**config.mk**
```make
export PLATFORM = ihp-sg13g2
export DESIGN_NAME = ping_pong_sequencer
export DESIGN_NICKNAME = d
export VERILOG_FILES = /design/src/rtl/ping_pong_sequencer.sv
export SDC_FILE = /design/constraint.sdc
export NUM_CORES = 1
export LEC_CHECK = 0
export ABC_AREA = 1
export BUFFER_PORTS_ARGS = -buffer_cell sg13g2_buf_2
export CORE_MARGIN = 20
export CORE_UTILIZATION = 35
export CTS_BUF_LIST = sg13g2_buf_2 sg13g2_buf_4 sg13g2_buf_8
export CTS_CLUSTER_SIZE = 7
export DETAILED_ROUTE_END_ITERATION = 12
export MAX_ROUTING_LAYER = Metal4
export SETUP_SLACK_MARGIN = 0.1
export SLEW_MARGIN = 30
export SYNTH_ARGS = -nofsm -noshare
export SYNTH_HDL_FRONTEND = slang
export SYNTH_SLANG_ARGS = --single-unit
export TNS_END_PERCENT = 20
```
**constraint.sdc**
```tcl
create_clock -name count_clk -period 2.05 [get_ports count_clk]
set_input_delay 0.1025 -clock count_clk [delete_from_list [all_inputs] [get_ports count_clk]]
set_output_delay 0.1025 -clock count_clk [all_outputs]
set_load 0.005 [all_outputs]
```
**src/rtl/ping_pong_sequencer.sv**
```systemverilog
// Segment scheduler for the ping-pong counter: walks a small (min, max, bounces)
// table, counts direction reversals and drives the counter's control inputs.
module ping_pong_sequencer #(
  parameter int unsigned DEPTH = 4,
  parameter int unsigned WIDTH = 4,
  parameter int unsigned BW    = 3,
  parameter int unsigned LOOP  = 0,
  localparam int unsigned AW   = (DEPTH > 1) ? $clog2(DEPTH) : 1
) (
  input  logic             count_clk,
  input  logic             filtered_rst,
  input  logic             cfg_we,
  input  logic [AW-1:0]    cfg_addr,
  input  logic [WIDTH-1:0] cfg_min,
  input  logic [WIDTH-1:0] cfg_max,
  input  logic [BW-1:0]    cfg_bounces,
  input  logic [AW-1:0]    seg_last,
  input  logic             start,
  input  logic             stop,
  input  logic             flip_req,
  input  logic             ctr_direction,
  output logic             ctr_enable,
  output logic             ctr_flip,
  output logic [WIDTH-1:0] ctr_max,
  output logic [WIDTH-1:0] ctr_min,
  output logic             ctr_rst_n,
  output logic [AW-1:0]    seg_idx,
  output logic             busy,
  output logic             done,
  output logic             error
);

  typedef enum logic [1:0] {
    IDLE = 2'd0,
    LOAD = 2'd1,
    RUN  = 2'd2,
    DONE = 2'd3
  } state_t;

  state_t           state_q, state_d;
  logic [WIDTH-1:0] tmin_q [DEPTH];
  logic [WIDTH-1:0] tmin_d [DEPTH];
  logic [WIDTH-1:0] tmax_q [DEPTH];
  logic [WIDTH-1:0] tmax_d [DEPTH];
  logic [BW-1:0]    tbnc_q [DEPTH];
  logic [BW-1:0]    tbnc_d [DEPTH];

  logic             ctr_enable_q, ctr_enable_d;
  logic             ctr_flip_q, ctr_flip_d;
  logic [WIDTH-1:0] ctr_max_q, ctr_max_d;
  logic [WIDTH-1:0] ctr_min_q, ctr_min_d;
  logic             ctr_rst_n_q, ctr_rst_n_d;
  logic [AW-1:0]    seg_idx_q, seg_idx_d;
  logic             busy_q, busy_d;
  logic             done_q, done_d;
  logic             error_q, error_d;
  logic [BW-1:0]    bcnt_q, bcnt_d;
  logic             prev_dir_q, prev_dir_d;
  logic             flip_mask_q, flip_mask_d;

  logic [WIDTH-1:0] cur_min, cur_max;
  logic [BW-1:0]    cur_bnc, bump;
  logic             bounce, seg_end;

  assign cur_min = tmin_q[seg_idx_q];
  assign cur_max = tmax_q[seg_idx_q];
  assign cur_bnc = tbnc_q[seg_idx_q];
  assign bump    = bcnt_q + BW'(1);
  // A reversal in the cycle after our own flip pulse is the flip, not a bounce.
  assign bounce  = (ctr_direction != prev_dir_q) && !flip_mask_q;
  assign seg_end = bounce && (cur_bnc != '0) && (bump == cur_bnc);

  // Next-state and registered-output logic.
  always_comb begin
    state_d      = state_q;
    tmin_d       = tmin_q;
    tmax_d       = tmax_q;
    tbnc_d       = tbnc_q;
    ctr_enable_d = ctr_enable_q;
    ctr_flip_d   = 1'b0;
    ctr_max_d    = ctr_max_q;
    ctr_min_d    = ctr_min_q;
    ctr_rst_n_d  = ctr_rst_n_q;
    seg_idx_d    = seg_idx_q;
    busy_d       = busy_q;
    done_d       = done_q;
    error_d      = error_q;
    bcnt_d       = bcnt_q;
    prev_dir_d   = prev_dir_q;
    flip_mask_d  = ctr_flip_q;

    if (cfg_we && !busy_q) begin
      tmin_d[cfg_addr] = cfg_min;
      tmax_d[cfg_addr] = cfg_max;
      tbnc_d[cfg_addr] = cfg_bounces;
    end

    unique case (state_q)
      IDLE: begin
        ctr_enable_d = 1'b0;
        ctr_rst_n_d  = 1'b1;
        busy_d       = 1'b0;
        done_d       = 1'b0;
        if (start) begin
          state_d   = LOAD;
          seg_idx_d = '0;
          error_d   = 1'b0;
        end
      end
      LOAD: begin
        ctr_max_d    = cur_max;
        ctr_min_d    = cur_min;
        ctr_rst_n_d  = 1'b0;
        ctr_enable_d = 1'b0;
        busy_d       = 1'b1;
        done_d       = 1'b0;
        bcnt_d       = '0;
        prev_dir_d   = 1'b1;
        if (cur_min >= cur_max) begin
          error_d = 1'b1;
          state_d = DONE;
        end else begin
          state_d = RUN;
        end
      end
      RUN: begin
        ctr_enable_d = 1'b1;
        ctr_rst_n_d  = 1'b1;
        busy_d       = 1'b1;
        done_d       = 1'b0;
        prev_dir_d   = ctr_direction;
        if (bounce) bcnt_d = bump;
        if (seg_end) begin
          if (seg_idx_q < seg_last) begin
            seg_idx_d = seg_idx_q + AW'(1);
            state_d   = LOAD;
          end else if (LOOP != 0) begin
            seg_idx_d = '0;
            state_d   = LOAD;
          end else begin
            state_d = DONE;
          end
        end else if (flip_req) begin
          ctr_flip_d = 1'b1;
        end
      end
      DONE: begin
        ctr_enable_d = 1'b0;
        ctr_rst_n_d  = 1'b1;
        busy_d       = 1'b0;
        done_d       = 1'b1;
        if (start) begin
          state_d   = LOAD;
          seg_idx_d = '0;
          error_d   = 1'b0;
          done_d    = 1'b0;
        end
      end
      default: state_d = IDLE;
    endcase

    // Stop overrides start, segment advance and any pending flip.
    if (stop) begin
      state_d      = IDLE;
      seg_idx_d    = '0;
      ctr_enable_d = 1'b0;
      ctr_flip_d   = 1'b0;
      ctr_rst_n_d  = 1'b1;
      busy_d       = 1'b0;
      done_d       = 1'b0;
    end
  end

  always_ff @(posedge count_clk or posedge filtered_rst) begin
    if (filtered_rst) begin
      state_q <= IDLE;
      for (int i = 0; i < int'(DEPTH); i++) begin
        tmin_q[i] <= '0;
        tmax_q[i] <= '1;
        tbnc_q[i] <= '0;
      end
      ctr_enable_q <= 1'b0;
      ctr_flip_q   <= 1'b0;
      ctr_max_q    <= '1;
      ctr_min_q    <= '0;
      ctr_rst_n_q  <= 1'b0;
      seg_idx_q    <= '0;
      busy_q       <= 1'b0;
      done_q       <= 1'b0;
      error_q      <= 1'b0;
      bcnt_q       <= '0;
      prev_dir_q   <= 1'b1;
      flip_mask_q  <= 1'b0;
    end else begin
      state_q      <= state_d;
      tmin_q       <= tmin_d;
      tmax_q       <= tmax_d;
      tbnc_q       <= tbnc_d;
      ctr_enable_q <= ctr_enable_d;
      ctr_flip_q   <= ctr_flip_d;
      ctr_max_q    <= ctr_max_d;
      ctr_min_q    <= ctr_min_d;
      ctr_rst_n_q  <= ctr_rst_n_d;
      seg_idx_q    <= seg_idx_d;
      busy_q       <= busy_d;
      done_q       <= done_d;
      error_q      <= error_d;
      bcnt_q       <= bcnt_d;
      prev_dir_q   <= prev_dir_d;
      flip_mask_q  <= flip_mask_d;
    end
  end

  assign ctr_enable = ctr_enable_q;
  assign ctr_flip   = ctr_flip_q;
  assign ctr_max    = ctr_max_q;
  assign ctr_min    = ctr_min_q;
  assign ctr_rst_n  = ctr_rst_n_q;
  assign seg_idx    = seg_idx_q;
  assign busy       = busy_q;
  assign done       = done_q;
  assign error      = error_q;

endmodule

```
---- Word level (Yosys, flattened, before mapping) ----
Cells that the tools add are included.
operators by class
  $add $sub $neg .......................... 2
  magnitude comparators ................... 5
  eq/ne operators ......................... 11
  multiplexer cells ....................... 46
  bitwise operators ....................... 2
  reduce and logical (&&, ||, !) cells .... 21
operators by type and width
  cell                                                       count
  16-bit bitwise mux                                         2
  4-bit 2-to-1 mux                                           5
  4-bit binary-select mux with 2-bit select                  2
  2-bit 2-to-1 mux                                           8
  12-bit bitwise mux                                         1
  1-bit 2-to-1 mux                                           12
  3-bit 2-to-1 mux                                           4
  1-bit one-hot mux with 2 select lines                      6
  3-bit OR reduction                                         3
  4-bit demux with 2-bit select                              1
  3-bit binary-select mux with 2-bit select                  1
  3-bit demux with 2-bit select                              1
  3-bit greater-or-equal comparator (second input constant)  2
  3-bit inequality test (second input constant)              2
  2-bit inverter with 3-bit output                           2
  2-bit one-hot mux with 3 select lines                      1
  3-bit one-hot mux with 2 select lines                      1
  3-bit nonzero test                                         2
  1-bit logical AND                                          5
  2-bit == test (second input constant)                      2
  4-bit greater-or-equal comparator                          1
  2-bit inequality test (second input constant)              2
  2-bit one-hot mux with 2 select lines                      1
  2-bit AND reduction                                        2
  other kinds (15)                                           18
word-level totals
  register bits ........................... 67
  input bits .............................. 22
  output and inout port bits .............. 16

---- Logic depth before layout (Yosys ltp) ----
Gate-level depths: netlist of the first run.
  word-level depth ........................ 10
  depth in mapped cells ................... 13
  mapped depth without buffers ............ 12

---- Worst setup path after synthesis of the first run ----
OpenSTA, ideal clock, no wires.
  path type ............................... register to register
  start ................................... register seg_idx_q[0] (netlist: seg_idx[0])
  end ..................................... register error_q (netlist: error)
  setup time .............................. 0.117 ns
  arrival time ............................ 1.008 ns
  data required time ...................... 1.933 ns
  path slack .............................. 0.925 ns
  stages on the path, launching flop included .. 11
  path buffers ............................ 2
  cells stage by stage .................... dfrbpq_1 buf_16 buf_16 mux2_1 o21ai_1 nand2_1 o21ai_1 nand2_2 nand2_2 nand2_2 nand2_1
between the ends
  cells in the longest elaborated chain, start to end .. 7
  elaborated cells on any way between the ends .. 10
  classes of those cells .................. order compare (1); eq/ne (1); mux (6); bitwise (1); reduce/logical (1)
ends and longest elaborated chain
  element                                                              line    text
  start: declaration                                                   53      logic [AW-1:0] seg_idx_q, seg_idx_d;
  start signal: assignment                                             204     seg_idx_q <= seg_idx_d;
  2-bit inverter with 3-bit output (implied by the code) (*)           65, 66
  4-bit binary-select mux with 2-bit select, on equally long branches  65, 66
  4-bit 2-to-1 mux, on equally long branches (2 in series)             65, 66
  4-bit greater-or-equal comparator (*)                                119     if (cur_min >= cur_max) begin
  2-bit inequality test (no line) (*)                                  -
  3-bit AND reduction (no line) (*)                                    -
  end signal: assignment                                               207     error_q <= error_d;
  end: declaration                                                     56      logic error_q, error_d;
Every way passes the cells marked *; elsewhere a longest branch is shown, timed or not. The select of a mux whose other input is x is not followed.
A chain may end at the register's enable or synchronous reset.

---- Worst setup path in the final report of the first run ----
  start ................................... register seg_idx_q[0] (netlist: seg_idx[0])
  end ..................................... register state_q[0]
between the ends
  cells in the longest elaborated chain, start to end .. 9
  elaborated cells on any way between the ends .. 20
  classes of those cells .................. order compare (1); eq/ne (2); mux (12); bitwise (1); reduce/logical (4)
ends and longest elaborated chain
  element                                                                    line        text
  2-bit inverter with 3-bit output (implied by the code) (*)                 65, 66, 67
  branches (longest 8 deep; another with 4-bit greater-or-equal comparator)  -
  end signal: assignment                                                     195         state_q <= state_d;
  end: declaration                                                           40          state_t state_q, state_d;
Mark *: on every way between the ends. The select of a mux whose other input is x is not followed.

==> results of run 1 <==
## cell usage in the layout (no fill, tap or decap)
master          n
xor2_1          1
nand2_1        95
buf_1          35
a21oi_1        28
a22oi_1         1
dfrbpq_1       67
nand2b_1        2
and2_1          1
nor3_1          1
nor2_1         19
buf_8          16
nor2_2          1
dlygate4sd3_1  11
inv_1          51
nand3_1        16
nand4_1         2
nand2_2         6
buf_2          39
o21ai_1        68
inv_2           2
buf_4           1
nor2b_1         5
mux2_1          1
## kinds of logic (layout without fill, tap and decap cells)
kind of cell	count (synthesis)	after routing	synth area share [%]
simple gates	148	148	19.8
compound gates	97	97	15.2
flops	67	67	56.5
buf+inv	58	155	7.93
xor+xnor	1	1	0.250
mux	1	1	0.312
## area by class of cell
cell class,instances,area share (%)
flip-flops and latches,67,48.1
clock inverters,13,1.04
inverters,40,3.25
repair buffers,85,11.5
clock buffers,17,5.75
multi-input cells,247,30.3
## sequential cells by signal, summed over array words and instances (netlist names), 2 cells and up
signal / cells
tmax_q: 16
bcnt_q: 3
ctr_min: 4
state_q: 2
tbnc_q: 12
seg_idx: 2
ctr_max: 4
tmin_q: 16
## critical path, cell delays in order (launching register included)
cell and delay (ns):
dfrbpq_1 0.24, buf_1 0.20, buf_1 0.20, buf_1 0.19, a21oi_1 0.10, o21ai_1 0.05
nand2_1 0.10, nand2_1 0.05, nor2b_1 0.10, o21ai_1 0.07, nand2_2 0.06, nand2_1 0.05
o21ai_1 0.07
## how the worst max path moves through the flow
stage | endpoint | slack (ns) | cells past startpoint
6_report | state_q[0]$_DFFE_PP0P_ | 0.44 | 12
5_1_grt | state_q[0]$_DFFE_PP0P_ | 0.27 | 12
4_1_cts | state_q[0]$_DFFE_PP0P_ | 0.44 | 12
3_5_place_dp | state_q[0]$_DFFE_PP0P_ | 0.45 | 12
3_3_place_gp | state_q[0]$_DFFE_PP0P_ | 0.55 | 12
2_1_floorplan | bcnt_q[0]$_DFFE_PP0P_ | 0.57 | 1
## per-layer routing
layer | wire (um) | up-vias | GRT usage [%]
Metal1 | - | 1448 | -
Metal2 | 5420 | 1223 | 12.6
Metal3 | 4890 | 27 | 8.69
Metal4 | 154 | 0 | 0
Metal5 | 0 | - | -
## repair_timing
action,in CTS,in global routing
hold endpoints to repair,23,6
hold buffers,8,3
setup buffers,0,0
setup endpoints to repair,0,0
## through the flow
step	instance area [um^2]	utilization (%)	total power [mW]
3_5_place_dp	6180	38.5	3.50
5_1_grt	6820	42.5	4.72
6_report	6820	42.5	4.48
3_3_place_gp	6180	38.5	3.47
4_1_cts	6770	42.2	4.50
2_1_floorplan	5810	-	3.22
## power breakdown
group / switching, mW / internal, mW
registers: 0.167 / 2.41
logic: 0.542 / 0.378
clock network: 0.379 / 0.606
==> results.yml, run 1 <==
critical_path:
  cp.required_ns: 2.26
  reg2reg_depth: 12
  worstReg2RegStart: "seg_idx[0]$_DFFE_PP0P_"
  cp-startpoint: "seg_idx[0]$_DFFE_PP0P_"
  crit_fanout: 8
  crit_path_start_kind: "register"
  r2r_end: "state_q[0]$_DFFE_PP0P_"
  worst-setup-path-type: "register to register"
  crit_path_end_kind: "register"
  crit_arrival_ns: 1.81
  reg2reg_slack_ns: 0.44
die:
  initial_core_util_pct: 36.2
  die_w_um: 169
  num_io_pins: 38
  row_count: 33
  nWellTaps: 0
  die_h_um: 169
  core-area_um2: 16000
  die-area_um2: 28500
timing:
  finalClockSkew_ns: 0.00742
  fin_tns_setup_ns: 0
  slew_headroom_pct: 88.9
  worst_pin_slew_ns: 0.278
  drv_fanout: 1
  fin_ws_ns: 0.442
  setup_viol: 0
  rsz0062_at_grt: "false"
  hold_viol: 0
  slew_viol_final: 0
  period_needed_ns: 1.61
  final.period_utilization_pct: 78.5
  whs_ns: 0.0150
  fmax_mhz: 622
route:
  wirelength_um: 10500
  drt-initial-drc-count: 110
  ant_nets: 0
  wl_per_cell_um: 22.3
  via_per_inst: 5.75
  first_pass_iters: 4
  vias: 2698
  drc: 0
grt:
  antenna_found_initial: 0
  grt_usage_pct: 7.24
  grt_max_degree: 17
  grt_pass1_vias: 2843
  overflow: 0
  grt_first_pass_wirelength_um: 16700
synthesis:
  seq_area_frac_synth_pct: 56.5
  synth_common_cells: "nand2_1 (95), o21ai_1 (68), dfrbpq_1 (67), inv_1 (38), a21oi_1 (28)"
  synth-seq-cells: 67
  syn_nets: 394
  yosysTopAreaCell: "dfrbpq_1"
  syn_avg_cell_area_um2: 15.6
  synth_ff_type: "dfrbpq_1"
  yosysMostFrequentCell: "nand2_1"
  synth_top_area_share_pct: 56.5
  syn_area_um2: 5810
  synthTopCellsByArea: "dfrbpq_1 (56%), nand2_1 (12%), o21ai_1 (11%)"
  syn_inst: 372
  ys_types: 23
  synth_warnings: 1
min_path:
  hold_path_startpoint: "cfg_min[1]"
  hold_depth: 3
  hold_path_end: "tmin_q[13]$_DFFE_PP0P_"
  hold_path.class: "primary input to register"
layout:
  fillers: 1004
  multi_input_area_um2: 2070
  num-nets-final: 480
  seqCellArea_um2: 3280
  layout.cells.non_filler: 469
  n_antenna_cell: 0
  area_growth_pct: 17.4
  final_layout_size_suffix_gt1_share_pct: 13.9
cts:
  tritoncts.num_buffers: 17
  ctsResizeCount: 0
  cts.sinks: 67
  clk_pin_slew_ns: 0.03
  clockBufferDepth: 2
  cts_root_buf: "buf_4"
  h-tree-depth: 4
  insertion_delay_ns: 0.33
  tritoncts: "done"
run:
  maxCapViolCount: 0
pwr:
  ir_drop_uv: 5450
  powerDensity_nw_per_um2: 657
  p_leak_nw: 609
run_status:
  violations: "max-fanout violations"
  status: "finished with violations"
placement:
  gp_congestion: 0.590
  post-place-ws_ns: 0.450
  dpl.hpwl_um: 8050
  dp_cells: 428
  portBuffers: 37
Power figures use the tool's default switching activity.
==> run 2: changes to the inputs <==
==> constraint.sdc (replaced) <==
create_clock -name count_clk -period 1.3 [get_ports count_clk]
set_input_delay 0.065 -clock count_clk [delete_from_list [all_inputs] [get_ports count_clk]]
set_output_delay 0.065 -clock count_clk [all_outputs]
set_load 0.005 [all_outputs]
==> run 2 against run 1 <==
Against the previous run: maximum frequency up 34%; clock skew increased by 0.0016 ns; the run still ends with max-fanout violations unresolved; non-clock buffer count up 18; worst setup slack worse by 0.34 ns; clock power grew 57%; final area rose by 4.8%; sequential power increased by 59%; via count grew 2.3%.
==> results.yml, run 2 (same netlist as run 1, synthesis figures left out) <==
timing:
  fmax_mhz: 836
  period_needed_ns: 1.20
  finalClockSkew_ns: 0.00907
  rsz0062_at_grt: "true"
  slew_viol_final: 0
  slew_headroom_pct: 84.3
  setup_viol: 0
  worst_pin_slew_ns: 0.393
  fin_tns_setup_ns: 0
  final.period_utilization_pct: 92.0
  drv_fanout: 1
  hold_viol: 0
die:
  die_w_um: 169
  initial_core_util_pct: 36.2
  nWellTaps: 0
  row_count: 33
  die-area_um2: 28500
  core-area_um2: 16000
  die_h_um: 169
  num_io_pins: 38
layout:
  top_regs: "tmax_q: 16 flops, tmin_q: 16 flops, tbnc_q: 12 flops"
  n_antenna_cell: 0
  layout_common_cells: "nand2_1 (87), o21ai_1 (68), dfrbpq_1 (66)"
  area_growth_pct: 23.0
  num-nets-final: 498
  post-route-util_pct: 44.6
  final_layout_size_suffix_gt1_share_pct: 19.3
  stdcell_area_um2: 7150
  final_common_cell: "nand2_1"
run:
  maxCapViolCount: 0
grt:
  antenna_found_initial: 0
  grt_usage_pct: 7.38
  grt_pass1_vias: 2880
  use_metal4_pct: 0
  grt_util_metal2_pct: 12.6
  use_metal3_pct: 9.03
  busiest_layer: "Metal2"
  grt_first_pass_wirelength_um: 17100
  overflow: 0
  grt_max_degree: 17
cts:
  cts_root_buf: "buf_4"
  insertion_delay_ns: 0.33
  clk_pin_slew_ns: 0.03
  clockBufferDepth: 2
  cts.sinks: 67
  tritoncts: "done"
  tritoncts.num_buffers: 17
  h-tree-depth: 4
critical_path:
  cp.required_ns: 1.51
  worstReg2RegStart: "seg_idx[0]$_DFFE_PP0P_"
  r2r_end: "seg_idx[1]$_DFFE_PP0P_"
  worstSetupEndpoint: "seg_idx[1]$_DFFE_PP0P_"
  worst-setup-path-type: "register to register"
  cp-startpoint: "seg_idx[0]$_DFFE_PP0P_"
  reg2reg_depth: 11
  crit_path_end_kind: "register"
  crit_arrival_ns: 1.40
  reg2reg_slack_ns: 0.10
  crit_fanout: 6
  crit_path_start_kind: "register"
placement:
  gp_congestion: 0.596
  placed_cell_area_um2: 6320
  dpl.hpwl_um: 8210
  portBuffers: 37
route:
  drt-initial-drc-count: 107
  drc: 0
  wl_per_cell_um: 22.0
  ant_nets: 0
  via_per_inst: 5.67
  first_pass_iters: 4
  vias: 2759
  wirelength_um: 10700
min_path:
  hold_path.class: "primary input to register"
pwr:
  p_leak_nw: 603
  powerDensity_nw_per_um2: 1010
  p_total_mw: 7.21
  ir_drop_uv: 11300
run_status:
  status: "finished with violations"
  violations: "max-fanout violations"
run 2: cell count changes in the layout (fill, tap and decap cells not counted), sizes merged:
cell         delta
dlygate4sd3     +4
buf            +14
run 2: worst max-delay path: stages (launching register included):
cell and delay, ns:
dfrbpq_2 0.23, buf_8 0.10, nand2_1 0.04, nand3_1 0.12, nand3_1 0.09, nand3_1 0.10, nor2b_2 0.07, nand2_2 0.05
nand2_2 0.06, nand3_1 0.10, nand2_1 0.05, nand2_1 0.05
run 2: stage by stage:
step / hold WS [ns] / worst slack, ns / instances
floorplan: 0.121 / 0.175 / 372
global placement: 0.206 / 0.107 / 439
detailed placement: 0.209 / 0.0790 / 439
CTS: 0.0564 / 0.0725 / 485
global route: 0.0668 / 0.0203 / 487
finish: 0.0788 / 0.104 / 487
run 2: worst min path at each step:
stage,start,end,slack [ns],cells past startpoint
after floorplan,stop,busy$_DFF_PP0_,0.12,1
after global placement,ctr_flip$_DFF_PP0_,flip_mask_q$_DFF_PP0_,0.21,0
after detailed placement,ctr_flip$_DFF_PP0_,flip_mask_q$_DFF_PP0_,0.21,0
after CTS,cfg_addr[0],tmin_q[8]$_DFFE_PP0P_,0.06,3
after global routing,start,error$_DFFE_PP0P_,0.07,6
final,cfg_addr[0],tmin_q[8]$_DFFE_PP0P_,0.08,3
run 2: power breakdown:
| part | internal [mW] | switching (mW) |
|---|---|---|
| clock network | 0.956 | 0.592 |
| registers | 3.80 | 0.283 |
| logic | 0.705 | 0.877 |
run 2: final cells by class:
class,instances,area (um^2)
Inverter,40,227
Clock buffer,17,392
Sequential cell,67,3280
Multi-Input combinational cell,247,2100
Timing Repair Buffer,103,1070
Fill cell,966,8900
Clock inverter,13,70.8
run 2: routing by layer:
| metal | vias to the layer above | wire (um) |
|---|---|---|
| Metal1 | 1477 | - |
| Metal2 | 1246 | 5510 |
| Metal3 | 36 | 5020 |
| Metal4 | 0 | 164 |
| Metal5 | - | 0 |
run 2: repair_timing:
item,CTS,global route
pin swaps,1,8
hold buffers,15,0
endpoints found under the setup margin,5,7
setup buffers,1,2
hold endpoints to repair,53,0
gates resized for setup,2,19
==> run 3: changes to the inputs <==
--- a/config.mk
+++ b/config.mk
@@ -6,9 +6,9 @@
 export NUM_CORES = 1
 export LEC_CHECK = 0
 export ABC_AREA = 1
-export BUFFER_PORTS_ARGS = -buffer_cell sg13g2_buf_2
+export BUFFER_PORTS_ARGS = -buffer_cell sg13g2_buf_4
 export CORE_MARGIN = 20
-export CORE_UTILIZATION = 35
+export CORE_UTILIZATION = 39
 export CTS_BUF_LIST = sg13g2_buf_2 sg13g2_buf_4 sg13g2_buf_8
 export CTS_CLUSTER_SIZE = 7
 export DETAILED_ROUTE_END_ITERATION = 12
==> run 3 against run 2 <==
Against the previous run: global-route usage rose by 0.59 points; sequential cell count did not move; clock-buffer cell count did not move; hold slack got worse by 0.040 ns; routed wire length fell by 0.35%; non-clock buffer count rose by 3; final area rose by 2.6%; worst setup slack got worse by 0.016 ns; maximum frequency fell by 1.3%; the flow still finishes with violations (max-fanout violations); largest power group unchanged; combinational power rose by 5%; die area fell by 7.9%; critical path type unchanged.
==> results.yml, run 3 (same netlist as run 1, synthesis figures left out) <==
timing:
  fin_tns_setup_ns: 0
  hold_viol: 0
  period_needed_ns: 1.21
  drv_fanout: 1
  worst_pin_slew_ns: 0.318
  slew_headroom_pct: 87.3
  setup_viol: 0
  finalClockSkew_ns: 0.00409
  fmax_mhz: 825
  slew_viol_final: 0
  rsz0062_at_grt: "true"
  fin_ws_ns: 0.0878
  final.period_utilization_pct: 93.2
route:
  wl_per_cell_um: 21.7
  first_pass_iters: 4
  via_per_inst: 5.59
  ant_nets: 0
  wirelength_um: 10700
  vias: 2741
  drt-initial-drc-count: 97
  wl_metal4_um: 154
  metal2_length_um: 5470
  wl_metal3_um: 5030
  drc: 0
grt:
  overflow: 0
  grt_first_pass_wirelength_um: 16800
  grt_usage_pct: 7.97
  grt_max_degree: 17
  grt_pass1_vias: 2819
  antenna_found_initial: 0
cts:
  insertion_delay_ns: 0.34
  clk_pin_slew_ns: 0.03
  tritoncts.num_buffers: 17
  h-tree-depth: 4
  tritoncts: "done"
  cts.sinks: 67
  clockBufferDepth: 2
  cts_root_buf: "buf_4"
layout:
  fillers: 824
  layout_common_cells: "nand2_1 (91), o21ai_1 (68), dfrbpq_1 (64)"
  area_growth_pct: 26.2
  final_common_cell: "nand2_1"
  num-nets-final: 501
  n_antenna_cell: 0
  seqCellArea_um2: 3290
  final_layout_size_suffix_gt1_share_pct: 18.2
  top_regs: "tmax_q: 16 flops, tmin_q: 16 flops, tbnc_q: 12 flops"
  multi_input_area_um2: 2090
critical_path:
  slowest_delay_ns: 0.25
  cp-startpoint: "seg_idx[0]$_DFFE_PP0P_"
  crit_chain: "buf_4 -> mux2_1 -> o21ai_1 -> nand2_1 -> o21ai_1 -> nand2_2 -> nand2_1 -> o21ai_1"
  crit_fanout: 8
  crit_path_end_kind: "register"
  critPathTopFamily: "compound AO/OA/AOI/OAI gates"
  cp.required_ns: 1.52
  r2r_end: "state_q[0]$_DFFE_PP0P_"
  reg2reg_slack_ns: 0.09
  cp_num_buf_inv: 1
  crit_arrival_ns: 1.43
  crit_top_cell: "o21ai_1"
  crit_path_start_kind: "register"
  crit_slowest_cell: "dfrbpq_2"
  worst-setup-path-type: "register to register"
  reg2reg_depth: 8
  worstReg2RegStart: "seg_idx[0]$_DFFE_PP0P_"
die:
  row_count: 31
  die-area_um2: 26300
  core-area_um2: 14200
  die_h_um: 162
  num_io_pins: 38
  nWellTaps: 0
  die_w_um: 162
  initial_core_util_pct: 40.8
pwr:
  powerDensity_nw_per_um2: 999
  switchingPower_mw: 1.77
  p_clk_share_pct: 21.3
  comb_power_share_pct: 22.6
  seqPwrFrac_pct: 56.1
  internal_power_mw: 5.55
  ir_drop_uv: 17000
  p_total_mw: 7.33
  swShare_pct: 24.2
  p_leak_nw: 479
run:
  maxCapViolCount: 0
placement:
  dpl.hpwl_um: 8050
  post-place-ws_ns: 0.0405
  portBuffers: 37
  gp_congestion: 0.598
min_path:
  hold_path_startpoint: "cfg_addr[0]"
  hold_path.class: "primary input to register"
  hold_path_end: "tmin_q[11]$_DFFE_PP0P_"
  hold_depth: 3
run_status:
  violations: "max-fanout violations"
  status: "finished with violations"
==> run 3: cell count changes in the layout (fill, tap and decap cells not counted), sizes merged <==
cell | before | now
buf | 105 | 108
==> run 3: how the worst max path moves through the flow <==
stage	end	slack (ns)	cells after the start
finish	state_q[0]$_DFFE_PP0P_	0.09	8
detailed placement	state_q[0]$_DFFE_PP0P_	0.04	11
global placement	seg_idx[0]$_DFFE_PP0P_	0.1	12
floorplan	error$_DFFE_PP0P_	0.17	10
CTS	state_q[0]$_DFFE_PP0P_	0.11	12
global route	state_q[0]$_DFFE_PP0P_	-0.006	12
==> run 3: metal layers <==
metal / vias up / GRT usage, % / share of wire [%]
Metal5: - / - / 0
Metal4: 0 / 0 / 1.4
Metal3: 40 / 9.53 / 47
Metal2: 1214 / 13.9 / 51
Metal1: 1487 / - / -
==> run 3: cell type report <==
cell class	instances	area share, %
Multi-Input combinational cell	247	28.5
Timing Repair Buffer	106	17.3
Clock inverter	13	0.965
Clock buffer	17	5.35
Inverter	40	3.09
Sequential cell	67	44.8
==> run 3: what timing repair did <==
item | CTS | global route
setup buffers | 2 | 8
setup endpoints to repair | 5 | 6
hold buffers | 15 | 0
gates resized for setup | 8 | 9
hold endpoints to repair | 53 | 0
pin swaps | 1 | 13
==> run 3: power by group through the flow <==
stage	Combinational [mW]	Sequential (mW)	Clock, mW
floorplan	1.05	4.01	0
global placement	1.51	4.12	0
detailed placement	1.54	4.12	0
CTS	1.62	4.11	1.58
global route	1.88	4.17	1.67
finish	1.66	4.11	1.56
==> run 3: worst min-delay path, stage by stage <==
cell     delay (ns)
buf_4          0.06
nand3_1        0.13
o21ai_1        0.08
==> run 3: stage by stage <==
stage	cells	util (%)	instance area [um^2]	hold slack, ns
5_1_grt	490	51.5	7330	0.0227
6_report	490	51.5	7330	0.0388
2_1_floorplan	372	-	5810	0.121
3_3_place_gp	435	45.5	6480	0.206
3_5_place_dp	435	45.5	6480	0.199
4_1_cts	482	50.9	7240	0.0273
